$ cat config.mk
export PLATFORM = asap7
export DESIGN_NAME = pc_sequencer
export DESIGN_NICKNAME = d
export VERILOG_FILES = /design/src/rtl/pc_sequencer.sv
export SDC_FILE = /design/constraint.sdc
export NUM_CORES = 1
export LEC_CHECK = 0
export ABC_AREA = 1
export ABC_CLOCK_PERIOD_IN_PS = 425
export BUFFER_PORTS_ARGS = -buffer_cell BUFx2_ASAP7_75t_R
export CORE_ASPECT_RATIO = 1.4
export CORE_MARGIN = 1
export CORE_UTILIZATION = 59
export CORNER = WC
export CTS_CLUSTER_SIZE = 16
export DETAILED_ROUTE_END_ITERATION = 10
export PLACE_DENSITY = 0.91
export SLEW_MARGIN = 20
export SYNTH_ARGS = -nofsm -noshare
export SYNTH_HDL_FRONTEND = slang
export SYNTH_SLANG_ARGS = --single-unit
$ cat constraint.sdc
# times in ps, capacitances in fF
create_clock -name clk -period 425 [get_ports clk]
set_input_delay 85 -clock clk [delete_from_list [all_inputs] [get_ports clk]]
set_output_delay 85 -clock clk [all_outputs]
set_load 0.5 [all_outputs]
$ cat src/rtl/pc_sequencer.sv
// Registered next-PC engine: sequential, conditional-relative, absolute jump, call/return via a circular return stack.
// Optional macro PC_STACK_GUARD_EN turns stack overflow/underflow into a sticky stack_err fault instead of wrap/ignore.
module pc_sequencer #(
  parameter int ADDR_W      = 8,
  parameter int IMM_W       = 6,
  parameter int STACK_DEPTH = 4,
  parameter int RESET_PC    = 0
) (
  input  logic                               clk,
  input  logic                               rst,
  input  logic                               stall,
  input  logic [2:0]                         bs,
  input  logic                               z,
  input  logic                               n,
  input  logic [IMM_W-1:0]                   imm,
  input  logic [ADDR_W-1:0]                  jump_addr,
  output logic [ADDR_W-1:0]                  pc,
  output logic [ADDR_W-1:0]                  pc_prev,
  output logic                               taken,
  output logic [$clog2(STACK_DEPTH+1)-1:0]   sp_count,
  output logic                               stack_err
);

  localparam int PTR_W = $clog2(STACK_DEPTH);
  localparam int CNT_W = $clog2(STACK_DEPTH+1);

  localparam logic [2:0] BS_INC  = 3'b000;
  localparam logic [2:0] BS_BZ   = 3'b001;
  localparam logic [2:0] BS_BNZ  = 3'b010;
  localparam logic [2:0] BS_BN   = 3'b011;
  localparam logic [2:0] BS_JMP  = 3'b100;
  localparam logic [2:0] BS_CALL = 3'b101;
  localparam logic [2:0] BS_RET  = 3'b110;

  logic [ADDR_W-1:0] r_pc;
  logic [ADDR_W-1:0] r_pc_prev;
  logic              r_taken;
  logic [CNT_W-1:0]  r_count;
  logic [PTR_W-1:0]  r_top;     // slot the next push writes; wraps so a full push overwrites the oldest
  logic [ADDR_W-1:0] r_stack [STACK_DEPTH];

  logic [ADDR_W-1:0] w_imm_ext;
  logic [ADDR_W-1:0] w_seq;
  logic [ADDR_W-1:0] w_rel;
  logic [ADDR_W-1:0] w_next;
  logic              w_taken;
  logic              w_push;
  logic              w_pop;
  logic              w_full;
  logic              w_empty;
  logic [PTR_W-1:0]  w_top_m1;
  logic [PTR_W-1:0]  w_top_p1;
  logic              w_update;

  assign w_update = !rst && !stall;
  assign w_full   = (r_count == CNT_W'(STACK_DEPTH));
  assign w_empty  = (r_count == '0);
  assign w_top_m1 = (r_top == '0) ? PTR_W'(STACK_DEPTH-1) : r_top - 1'b1;
  assign w_top_p1 = (r_top == PTR_W'(STACK_DEPTH-1)) ? '0 : r_top + 1'b1;
  assign w_seq    = r_pc + 1'b1;
  assign w_rel    = r_pc + w_imm_ext;

  always_comb begin
    w_imm_ext = {ADDR_W{imm[IMM_W-1]}};
    w_imm_ext[IMM_W-1:0] = imm;
  end

`ifdef PC_STACK_GUARD_EN
  logic w_err;
  logic r_err;
`endif

  always_comb begin
    w_next  = w_seq;
    w_taken = 1'b0;
    w_push  = 1'b0;
    w_pop   = 1'b0;
`ifdef PC_STACK_GUARD_EN
    w_err   = 1'b0;
`endif
    case (bs)
      BS_BZ:  if (z)  begin w_next = w_rel; w_taken = 1'b1; end
      BS_BNZ: if (!z) begin w_next = w_rel; w_taken = 1'b1; end
      BS_BN:  if (n)  begin w_next = w_rel; w_taken = 1'b1; end
      BS_JMP: begin w_next = jump_addr; w_taken = 1'b1; end
      BS_CALL: begin
`ifdef PC_STACK_GUARD_EN
        if (w_full) begin
          w_err = 1'b1;
        end else begin
          w_push  = 1'b1;
          w_next  = jump_addr;
          w_taken = 1'b1;
        end
`else
        w_push  = 1'b1;
        w_next  = jump_addr;
        w_taken = 1'b1;
`endif
      end
      BS_RET: begin
        if (!w_empty) begin
          w_pop   = 1'b1;
          w_next  = r_stack[w_top_m1];
          w_taken = 1'b1;
        end
`ifdef PC_STACK_GUARD_EN
        else begin
          w_err = 1'b1;
        end
`endif
      end
      default: ;
    endcase
  end

  always_ff @(posedge clk) begin
    if (rst) begin
      r_pc      <= ADDR_W'(RESET_PC);
      r_pc_prev <= ADDR_W'(RESET_PC);
      r_taken   <= 1'b0;
      r_count   <= '0;
      r_top     <= '0;
    end else if (!stall) begin
      r_pc      <= w_next;
      r_pc_prev <= r_pc;
      r_taken   <= w_taken;
      if (w_push) begin
        r_top <= w_top_p1;
        if (!w_full) r_count <= r_count + 1'b1;
      end else if (w_pop) begin
        r_top   <= w_top_m1;
        r_count <= r_count - 1'b1;
      end
    end
  end

  // Stack contents need no reset; only the pointer and occupancy define validity.
  always_ff @(posedge clk) begin
    if (w_update && w_push) r_stack[r_top] <= w_seq;
  end

`ifdef PC_STACK_GUARD_EN
  always_ff @(posedge clk) begin
    if (rst)                   r_err <= 1'b0;
    else if (!stall && w_err)  r_err <= 1'b1;
  end
  assign stack_err = r_err;
`else
  assign stack_err = 1'b0;
`endif

  assign pc       = r_pc;
  assign pc_prev  = r_pc_prev;
  assign taken    = r_taken;
  assign sp_count = r_count;

endmodule
**Yosys cells after proc, flatten, opt, wreduce, memory -nomap -nowiden**

Memories as Yosys holds them, arrays and structs flattened.
Index checks and enable logic that the tools add are counted.

- Add/subtract/negate cells: 6
- Multipliers: 0
- Div/mod/pow operators: 0
- Order comparisons: 0
- Equality and inequality tests: 9
- Shifts and indexed selects: 0
- Multiplexer cells: 21
- Bitwise gates (word level): 1
- Reductions and logical operators: 10

Operators with widths:

| operator | count |
|---|---|
| $pmux 8 s5 | 1 |
| $mux 8 | 4 |
| $eq 3x3->1 const B | 4 |
| $mux 3 | 3 |
| $add 8x1->8 const B | 1 |
| $add 8x8->8 | 1 |
| $mux 1 | 8 |
| $mux 2 | 4 |
| $eq 3x2->1 const B | 2 |
| $pmux 1 s5 | 1 |
| $add 3x1->3 const B | 1 |
| $eq 3x1->1 const B | 1 |
| $logic_not 3->1 | 1 |
| $reduce_and 3->1 | 1 |
| $sub 3x1->3 const B | 1 |
| $add 2x1->2 const B | 1 |
| $eq 2x2->1 const B | 1 |
| $logic_and 1x1->1 | 2 |
| $logic_not 1->1 | 2 |
| $logic_not 2->1 | 1 |
| $ne 2x2->1 const B | 1 |
| $reduce_and 2->1 | 1 |
| $reduce_bool 2->1 | 1 |
| $reduce_or 2->1 | 1 |
| other kinds (2) | 2 |

- Flip-flop bits (word level): 22
- Bits in latches: 0
- Bits in writable memories: 32
- ROM bits: 0
- Input port bits: 22
- Output and inout bits: 21
- Logic and storage cells: 53
- Memories kept: 1

Memory list:

| name | words | bits a word | read ports | clocked after Yosys merged registers in | write ports | RTL line | source |
|---|---|---|---|---|---|---|---|
| r_stack | 4 | 8 | 1 | 0 | 1 | 40 | `logic [ADDR_W-1:0] r_stack [STACK_DEPTH];` |

**Depth between registers and ports, before layout**

Gate-level depths: netlist of run 1.

- Depth after elaboration: 5
- Gate-level depth with buffers: 10
- Gate-level depth less buffers: 9

**Worst setup path before layout of run 1**

OpenSTA, ideal clock, no wires.

- Kind: input to register
- From: input bs[2]
- To: register r_count[0] (netlist: sp_count[0])
- Library setup time: 28.6 ps
- Arrival: 349.3 ps
- Setup slack: 47.1 ps
- Stages: 8
- Buffers on the path: 2
- Path through: BUFx6f AND3x2 OA21x2 BUFx12f OA21x2 NAND2x2 XOR2x2 NOR2x2

- Longest elaborated chain between the ends: 4

Ends and longest elaborated chain:

| item | RTL line | source |
|---|---|---|
| start: declaration | 12 | `input logic [2:0] bs,` |
| $eq 3x3->1 | 81 | `case (bs)` |
| $mux 1 | 81 |  |
| $ne 2x2->1 (no source line) / $reduce_bool 2->1 (equally long branches) | - |  |
| $reduce_and 3->1 (no source line) | - |  |
| end signal: assignment | 130 | `if (!w_full) r_count <= r_count + 1'b1;` |
| end signal: assignment | 133 | `r_count <= r_count - 1'b1;` |
| end: declaration | 38 | `logic [CNT_W-1:0] r_count;` |

Several ways; a longest one is shown, not always the timed one.
A chain may end at the register's enable or synchronous reset.

**Worst setup path in the final report of run 1**

- From: register r_pc[4] (netlist: pc[4])
- To: output pc[4]

RTL lines:

| item | RTL line | source |
|---|---|---|
| start: declaration | 35 | `logic [ADDR_W-1:0] r_pc;` |
| start signal: assignment | 119 | `r_pc <= ADDR_W'(RESET_PC);` |
| start signal: assignment | 125 | `r_pc <= w_next;` |
| end: declaration | 17 | `output logic [ADDR_W-1:0] pc,` |

No word-level cell between the ends.

==> metrics, run 1 <==
status finished, final reports clean; Antenna Cells 0; final hold violations 0; clk buf depth 2; post-CTS setup buffer count 0; vias 3556; clock share of power 21.6%; Clock Skew 6.63 ps; Nets 499; Netlist cell types 36; top-count cell post-synth INVx1; Sum Neg Setup Slack 0 ps; register area 15.7 sq um; insertion delay to the later sink of the worst-skew pair 86 ps; clk slew on worst S/H paths 45 ps; first-pass GRT wire length 1.58 mm; clk sinks 54; TritonCTS clock tree built; Mapped Cells 435; dpl hpwl 736 um; Post-CTS Resized 0; height of the die 13.1 um; worst hold path type in -> reg; Yosys reg bits 54; CP Cell Sequence INVx1 -> BUFx2; crit-path max FO 5; Pwr Density 5350 nW/um^2; CP top delay family flip-flops; vias in the first global route 3486; asr flop ratio synth 0%; root buf cell BUFx4; RSZ-0062 raised after global routing false; total gr overflow 0; Post-synth top flop DFFHQNx1; worst path bufs/invs 2; Final Util 67.2%; GRT Util Overall 9.46%; worst rel slew slack 58.6%; DRC 0; Multi-input gate area 29.9 sq um; nature of the critical path endpoint output pin; Final setup viols 0; Fillers 432; port buffer count 41; non-filler cells, final 556; CTS buffer count 5; Max Fclk 2520 MHz; internal power 212 uW; critical path depth 2; Inst Count DP 548; depth of the most critical reg-to-reg path 9; average cell area after synthesis 0.119 sq um; worst reg2reg setup slack 29 ps; FF-to-FF Start pc[2]; period utilization 93.3%; worst slew pin tran 132 ps; Core Box Area 84.6 sq um; worst vdd ir 2.10 mV; Setup crit end pc[4]; Worst EP arrival 311 ps; number of H-tree levels 2; largest net degree at the start of global routing 25; Rows 40; cts hold-fix bufs 0; worst reg2reg endpoint pc[7]; Gate power share 29.8%; worst setup margin 28.5 ps; Leakage 648 nW; Post-Syn Area 51.6 sq um; Setup crit start pc[4]; Final min period 396 ps; WS Path Type reg -> out; Synthesized Nets 459; io pins 43; drt total wl 951 um; Die W 9.91 um; MaxCap Viol Count 0; yosys warns 1; register area share after synthesis 30.5%; Initial Util 61.1%; Pre-antenna DRT Iters 3; P&R area growth vs syn 9.97%; area leader, netlist DFFHQNx1; top-area cell type share of the netlist area 30.5%; Crit path required time 340 ps; setup slack after placement 17.5 ps; wire per inst 1.71 um; Synth area leaders DFFHQNx1 (30%), NOR2x1 (9.1%), OA21x2 (8.1%); sw power 91.5 uW; die area 129 sq um; max-slew violation count 0; DR vias/cell 6.40; Detail Route Antenna Nets 0; Flop pwr share 48.6%; switch share 30.1%; Largest stage delay, worst path 114 ps; GPL Wtd Cong 0.634; Crit-path slowest cell DFFHQNx1; critical path launch point type flop; share of post-route cells with drive strength above 1 32.6%; Synth top cells by count INVx1 (82), DFFHQNx1 (54), NOR2x1 (54); Starting DRT DRC Count 46
per-layer routing:
metal  track usage [%]  routed length, um  up-vias
M7                   0                  0        -
M6                   0                  0        0
M5                3.39                 42        0
M4                2.29                 77       38
M3                21.5                518      188
M2                18.6                313     1877
M1                   -                  -     1453
layout by cell type, fill, tap and decap left out, types with 8 or more instances in the layout:
cell and n:
DFFHQNx1 54, OAI21x1 16, OA21x2 41, BUFx2 49
AO22x1 14, NOR2x1 54, INVx1 82, NAND2x1 28
AOI21x1 17, XOR2x2 16, AO21x1 29, AO21x2 8
power by group through the flow:
stage / Sequential [mW] / Clock (mW) / Combinational [mW]
CTS: 0.148 / 0.0666 / 0.0904
finish: 0.148 / 0.0656 / 0.0904
floorplan: 0.150 / 0 / 0.0773
detailed placement: 0.153 / 0 / 0.0898
global placement: 0.152 / 0 / 0.0886
global route: 0.148 / 0.0689 / 0.0952
per-stage QoR:
step | cell area, sq um | hold slack, ps | power (mW)
3_5_place_dp | 55.9 | 95.5 | 0.242
4_1_cts | 56.8 | 29.1 | 0.305
2_1_floorplan | 51.6 | 89.5 | 0.228
3_3_place_gp | 55.9 | 92.1 | 0.241
5_1_grt | 56.8 | 29.1 | 0.313
6_report | 56.8 | 29.6 | 0.304
how the worst min path moves through the flow:
| stage | startpoint | end | slack, ps | cells past startpoint |
|---|---|---|---|---|
| final | rst | pc[6] | 30 | 2 |
| after global routing | rst | pc[6] | 29 | 2 |
| after CTS | rst | pc[6] | 29 | 2 |
| after detailed placement | sp_count[1] | sp_count[1] | 95 | 1 |
| after global placement | sp_count[1] | sp_count[1] | 92 | 1 |
| after floorplan | sp_count[1] | sp_count[1] | 89 | 1 |
cell type report:
type	count	share of cell area, %
well taps	80	4.11
tie cells	1	0.0770
flip-flops and latches	54	27.7
clock buffers	8	1.59
repair buffers	50	6.57
inverters	91	7.34
multi-input cells	272	52.6
cell families after synthesis:
kind of cell,synth area share (%)
fa+ha+maj,0.791
xor+xnor,6.83
other cells,0.0847
simple gates,20.8
buf+inv,11.6
compound gates,29.4
flops,30.5
flip-flops by register name, summed over array words and instances (netlist names):
| register | flops |
|---|---|
| pc | 8 |
| pc_prev | 8 |
| taken | 1 |
| sp_count | 3 |
| r_top | 2 |
| r_stack | 32 |
Power figures use the tool's default switching activity.
==> run 2: changes to the inputs <==
--- a/config.mk
+++ b/config.mk
@@ -5,7 +5,6 @@
 export SDC_FILE = /design/constraint.sdc
 export NUM_CORES = 1
 export LEC_CHECK = 0
-export ABC_AREA = 1
 export ABC_CLOCK_PERIOD_IN_PS = 425
 export BUFFER_PORTS_ARGS = -buffer_cell BUFx2_ASAP7_75t_R
 export CORE_ASPECT_RATIO = 1.4
==> run 2 against run 1 <==
Non-clock buffer count rose by 64. Critical path type is now reg -> reg. Via count rose by 12%. Synthesized area fell by 3.0%. Setup slack got worse by 85 ps. Wire length rose by 12%. Clock-buffer cell count fell by 1. Fmax fell by 18%. The run now ends with setup timing unresolved. Die area fell by 2.5%. Power rose by 6.8%. Hold slack improved by 65 ps.
==> metrics, run 2 <==
CP top delay family flip-flops (unchanged); Core Box Area 83.4 sq um (was 84.6 sq um); Sum Neg Setup Slack -196 ps (was 0 ps); Clock Skew 7.31 ps (was 6.63 ps); insertion delay to the later sink of the worst-skew pair 88 ps (was 86 ps); Synthesized Nets 442 (was 459); largest family of logic cells by synthesized area compound AO/OA/AOI/OAI gates (unchanged); port buffer count 41 (unchanged); crit-path max FO 3 (was 5); Antenna Cells 0 (unchanged); Crit-path slowest cell DFFHQNx1 (unchanged); Compound-Gate Fraction of Synth Area 29.7% (was 29.4%); DR vias/cell 6.89 (was 6.40); Crit path required time 513 ps (was 340 ps); Mapped Cells 418 (was 435); vias 3991 (was 3556); WS Path Type reg -> reg (was reg -> out); DRC 0 (unchanged); Worst EP arrival 569 ps (was 311 ps); Final Util 71.9% (was 67.2%); clk buf depth 2 (unchanged); top-area cell type share of the netlist area 31.5% (was 30.5%); Initial Util 60.0% (was 61.1%); Inst Count DP 565 (was 548); worst path bufs/invs 2 (unchanged); number of H-tree levels 2 (unchanged); period utilization 113% (was 93.3%); xor and xnor fraction of the mapped netlist area 4.86% (was 6.83%); Final Hold Slack 94.3 ps (was 29.6 ps); WHS Endpoint r_stack[2][1] (was pc[6]); worst hold path depth 5 (was 2); root buf cell BUFx4 (unchanged); worst hold path type in -> reg (unchanged); io pins 43 (unchanged); FF-to-FF Start pc[0] (was pc[2]); failing checks setup timing; status finished with violations (was finished, final reports clean); largest net degree at the start of global routing 33 (was 25); most common cell after layout, fill and taps aside BUFx2 (was INVx1); Leakage 783 nW (was 648 nW); most frequent cells in the layout BUFx2 (92), DFFHQNx1 (54), NAND2x1 (48) (was INVx1 (82), NOR2x1 (54), DFFHQNx1 (54)); Yosys reg bits 54 (unchanged); MaxCap Viol Count 0 (unchanged); average cell area after synthesis 0.120 sq um (was 0.119 sq um); vias in the first global route 3787 (was 3486); Synth area leaders DFFHQNx1 (31%), NAND2x1 (8.4%), OA211x2 (7.7%) (was DFFHQNx1 (30%), NOR2x1 (9.1%), OA21x2 (8.1%)); largest register by flop count r_stack (unchanged); top-count cell post-synth DFFHQNx1 (was INVx1); yosys warns 1 (unchanged); worst rel slew slack 58.5% (was 58.6%); Starting DRT DRC Count 113 (was 46); hold path start rst (unchanged); register area share after synthesis 31.5% (was 30.5%); Post-synth top flop DFFHQNx1 (unchanged); height of the die 12.9 um (was 13.1 um); Max Fclk 2080 MHz (was 2520 MHz); GPL Wtd Cong 0.568 (was 0.634); P&R area growth vs syn 19.8% (was 9.97%); drt total wl 1.06 mm (was 951 um); Pre-antenna DRT Iters 4 (was 3); worst reg2reg endpoint pc[4] (was pc[7]); Post-Syn Area 50.1 sq um (was 51.6 sq um); final hold violations 0 (unchanged); total gr overflow 0 (unchanged); Nets 522 (was 499); CP Cell Sequence INVx6 -> AND2x4 -> FAx1 -> INVx1 -> MAJx2 -> NAND2x1 -> AND2x2 -> XNOR2x2 -> AO221x1 -> OA211x2 (was INVx1 -> BUFx2); Pwr Density 5400 nW/um^2 (was 5350 nW/um^2); worst setup margin -56.8 ps (was 28.5 ps); Die W 9.79 um (was 9.91 um); max reg flops 32 (unchanged); area leader, netlist DFFHQNx1 (unchanged); Fillers 384 (was 432); worst reg2reg setup slack -57 ps (was 29 ps); Detail Route Antenna Nets 0 (unchanged); first-pass GRT wire length 1.71 mm (was 1.58 mm); GRT Util Overall 10.3% (was 9.46%); Final setup viols 6 (was 0); Rows 40 (unchanged); Largest stage delay, worst path 111 ps (was 114 ps); Final min period 482 ps (was 396 ps); clk sinks 54 (unchanged); die area 126 sq um (was 129 sq um); worst slew pin tran 133 ps (was 132 ps); worst vdd ir 2.19 mV (was 2.10 mV); Adder-Cell Fraction of Synth Area 1.08% (was 0.791%); simple-gate share of the synthesized area 21.8% (was 20.8%); wire per inst 1.83 um (was 1.71 um); critical path launch point type flop (unchanged); max-slew violation count 0 (unchanged); asr flop ratio synth 0% (unchanged); dpl hpwl 823 um (was 736 um); CTS buffer count 5 (unchanged); RSZ-0062 raised after global routing true (was false); nature of the critical path endpoint flop (was output pin); share of post-route cells with drive strength above 1 46.1% (was 32.6%); clk slew on worst S/H paths 48 ps (was 45 ps); setup slack after placement -67.2 ps (was 17.5 ps); Netlist cell types 38 (was 36); TritonCTS clock tree built (unchanged); depth of the most critical reg-to-reg path 10 (was 9); non-filler cells, final 579 (was 556); Synth top cells by count DFFHQNx1 (54), NAND2x1 (48), INVx1 (45) (was INVx1 (82), DFFHQNx1 (54), NOR2x1 (54))
run 2: routing by layer:
metal	wire length [um]	global-route usage, %	up-vias
M7	0	0	-
M5	38	3.20	0
M1	-	-	1559
M3	588	24.6	244
M6	0	0	0
M4	93	2.54	43
M2	342	19.4	2145
run 2: cells by family after synthesis:
kind of cell    count (synthesis)
other cells                     1
compound gates                132
simple gates                  121
xor+xnor                       15
fa+ha+maj                       3
flops                          54
buf+inv                        92
run 2: worst max-delay path by stage:
stage                     slack, ps  startpoint  cells past startpoint    end
final                           -57       pc[0]                     10  pc[4]
after global routing            -69       pc[0]                     10  pc[4]
after CTS                       -51       pc[0]                     10  pc[4]
after detailed placement        -67       pc[0]                      8  pc[6]
after global placement          -55       pc[0]                      8  pc[6]
after floorplan                 -93       pc[0]                     12  pc[4]
run 2: worst register-to-register path, stage delays in order, from the launching register on:
cell      delay [ps]
DFFHQNx1         111
INVx6             19
AND2x4            30
FAx1              38
INVx1             33
MAJx2             53
NAND2x1           18
AND2x2            33
XNOR2x2           51
AO221x1           42
OA211x2           53
run 2: layout make-up:
class | count | area [sq um] | share of cell area (%)
tie cells | 1 | 0.0437 | 0.0729
clock inverters | 1 | 0.0729 | 0.122
clock buffers | 7 | 1.39 | 2.31
repair buffers | 114 | 9.16 | 15.3
multi-input cells | 271 | 28.8 | 48.0
flip-flops and latches | 54 | 15.7 | 26.3
inverters | 51 | 2.43 | 4.06
well taps | 80 | 2.33 | 3.89
run 2: power breakdown:
| group | internal [mW] | total, mW | switching [mW] |
|---|---|---|---|
| registers | 0.135 | 0.144 | 0.00846 |
| clock network | 0.0544 | 0.0940 | 0.0395 |
| logic | 0.0471 | 0.0864 | 0.0387 |
run 2: per-stage QoR:
stage / instance area (sq um) / power (mW)
2_1_floorplan: 50.4 / 0.213
3_3_place_gp: 57.9 / 0.231
3_5_place_dp: 57.9 / 0.233
4_1_cts: 59.7 / 0.322
5_1_grt: 60.0 / 0.332
6_report: 60.0 / 0.324
run 2: repair_timing:
action | 4_1_cts | 5_1_grt
setup endpoints to repair | 10 | 17
hold buffers | 0 | 0
gates resized for setup | 4 | 5
setup buffers | 5 | 2
pin swaps | 5 | 2
==> run 3: changes to the inputs <==
==> constraint.sdc (replaced) <==
# times in ps, capacitances in fF
create_clock -name clk -period 425 [get_ports clk]
set_input_delay 21.25 -clock clk [delete_from_list [all_inputs] [get_ports clk]]
set_output_delay 21.25 -clock clk [all_outputs]
set_load 0.5 [all_outputs]
==> run 3 against run 2 <==
The run still ends with setup timing unresolved. Non-clock buffer count shrank 24. Die area unchanged. Sequential power about the same.
==> metrics, run 3 (synthesis results as in run 2) <==
total chip power 309 uW (was 324 uW); worst rel slew slack 58.5% (about the same); crit-path max FO 3 (unchanged); depth of the most critical reg-to-reg path 10 (unchanged); DRC 0 (unchanged); worst hold path type in -> reg (unchanged); total gr overflow 0 (unchanged); worst vdd ir 3.18 mV (was 2.19 mV); Pre-antenna DRT Iters 4 (unchanged); RSZ-0062 raised after global routing true (unchanged); Placed Area 55.8 sq um (was 57.9 sq um); insertion delay to the later sink of the worst-skew pair 89 ps (was 88 ps); hold path start stall (was rst); TritonCTS clock tree built (unchanged); height of the die 12.9 um (unchanged); GRT Util Overall 10.1% (was 10.3%); worst hold path depth 4 (was 5); Final min period 489 ps (was 482 ps); Pwr Density 5320 nW/um^2 (was 5400 nW/um^2); largest register by flop count r_stack (unchanged); worst setup margin -64.4 ps (was -56.8 ps); worst reg2reg setup slack -64 ps (was -57 ps); worst reg2reg endpoint pc[4] (unchanged); FF-to-FF Start pc[0] (unchanged); CTS buffer count 5 (unchanged); io pins 43 (unchanged); clk slew on worst S/H paths 50 ps (was 48 ps); most frequent cells in the layout BUFx2 (64), DFFHQNx1 (53), NAND2x1 (48) (was BUFx2 (92), DFFHQNx1 (54), NAND2x1 (48)); share of post-route cells with drive strength above 1 43.6% (was 46.1%); max reg flops 32 (unchanged); largest net degree at the start of global routing 33 (unchanged); WHS Endpoint pc[3] (was r_stack[2][1]); first-pass GRT wire length 1.66 mm (was 1.71 mm); Leakage 754 nW (was 783 nW); wire per inst 1.87 um (was 1.83 um); root buf cell BUFx4 (unchanged); worst slew pin tran 133 ps (about the same); Final setup viols 6 (unchanged); status finished with violations (unchanged); P&R area growth vs syn 16.0% (was 19.8%); Nets 498 (was 522); MaxCap Viol Count 0 (unchanged); Detail Route Antenna Nets 0 (unchanged); Die W 9.79 um (unchanged); max-slew violation count 0 (unchanged); failing checks setup timing (unchanged); most common cell after layout, fill and taps aside BUFx2 (unchanged); vias in the first global route 3676 (was 3787); setup slack after placement -61.1 ps (was -67.2 ps); Fillers 356 (was 384); die area 126 sq um (unchanged); drt total wl 1.04 mm (was 1.06 mm); port buffer count 41 (unchanged); CP top delay family flip-flops (unchanged); CP Cell Sequence INVx6 -> AND2x4 -> FAx1 -> INVx1 -> MAJx2 -> NAND2x1 -> AND2x2 -> XNOR2x2 -> AO221x1 -> OA211x2 (unchanged); non-filler cells, final 555 (was 579); Inst Count DP 539 (was 565); Worst EP arrival 578 ps (was 569 ps); critical path launch point type flop (unchanged); clk buf depth 2 (unchanged); WS Path Type reg -> reg (unchanged); Starting DRT DRC Count 97 (was 113); final hold violations 0 (unchanged); DR vias/cell 7.04 (was 6.89); Rows 40 (unchanged); period utilization 115% (was 113%); number of H-tree levels 2 (unchanged); Antenna Cells 0 (unchanged); Core Box Area 83.4 sq um (unchanged); GPL Wtd Cong 0.558 (was 0.568); worst path bufs/invs 2 (unchanged); Clock Skew 7.18 ps (was 7.31 ps); Crit path required time 513 ps (about the same); cts hold-fix bufs 0 (unchanged); Initial Util 60.0% (unchanged); Largest stage delay, worst path 112 ps (was 111 ps); fin area 58.1 sq um (was 60.0 sq um); Max Fclk 2040 MHz (was 2080 MHz); nature of the critical path endpoint flop (unchanged); clk sinks 54 (unchanged); Crit-path slowest cell DFFHQNx1 (unchanged); vias 3907 (was 3991); dpl hpwl 781 um (was 823 um)
## run 3: power by group
part           total, mW  internal (mW)  switching (mW)
Clock             0.0800         0.0380          0.0419
Sequential         0.144          0.135         0.00850
Combinational     0.0849         0.0465          0.0379
## run 3: worst max path at each step
stage | start | endpoint | cells after the start
floorplan | pc[0] | pc[4] | 12
global route | pc[0] | pc[4] | 10
CTS | pc[0] | pc[6] | 10
finish | pc[0] | pc[4] | 10
detailed placement | pc[0] | pc[4] | 10
global placement | pc[0] | pc[4] | 10
## run 3: metrics by stage
stage | hold WS (ps) | utilization, % | TNS, ps
floorplan | 81.8 | - | -177
global placement | 96.6 | 66.9 | -189
detailed placement | 95.7 | 66.9 | -217
CTS | 28.8 | 68.6 | -205
global route | 30.1 | 69.6 | -325
finish | 31.2 | 69.6 | -245
## run 3: worst min-delay path, cell delays in order
cell,delay (ps)
BUFx2,21
INVx1,12
BUFx2,39
OA211x2,51
## run 3: what timing repair did
| item | in CTS | in global routing |
|---|---|---|
| gates resized for setup | 7 | 16 |
| cloned | 0 | 0 |
| setup endpoints to repair | 10 | 16 |
| pin swaps | 5 | 5 |
| setup buffers | 2 | 6 |
## run 3: layout make-up
cell class	count	area (sq um)	share of cell area (%)
repair buffers	90	7.55	13.0
clock inverters	2	0.219	0.377
tie cells	1	0.0437	0.0753
clock buffers	6	0.948	1.63
flip-flops and latches	54	15.8	27.1
well taps	80	2.33	4.02
inverters	51	2.41	4.14
multi-input cells	271	28.8	49.6
## run 3: routing by layer
| metal | vias up | track usage [%] | wire length, um | share of wire (%) |
|---|---|---|---|---|
| M4 | 41 | 2.22 | 96 | 9.2 |
| M1 | 1510 | - | - | - |
| M2 | 2097 | 19.3 | 317 | 31 |
| M6 | 0 | 0 | 0 | 0 |
| M5 | 0 | 3.57 | 44 | 4.2 |
| M7 | - | 0 | 0 | 0 |
| M3 | 259 | 23.7 | 579 | 56 |
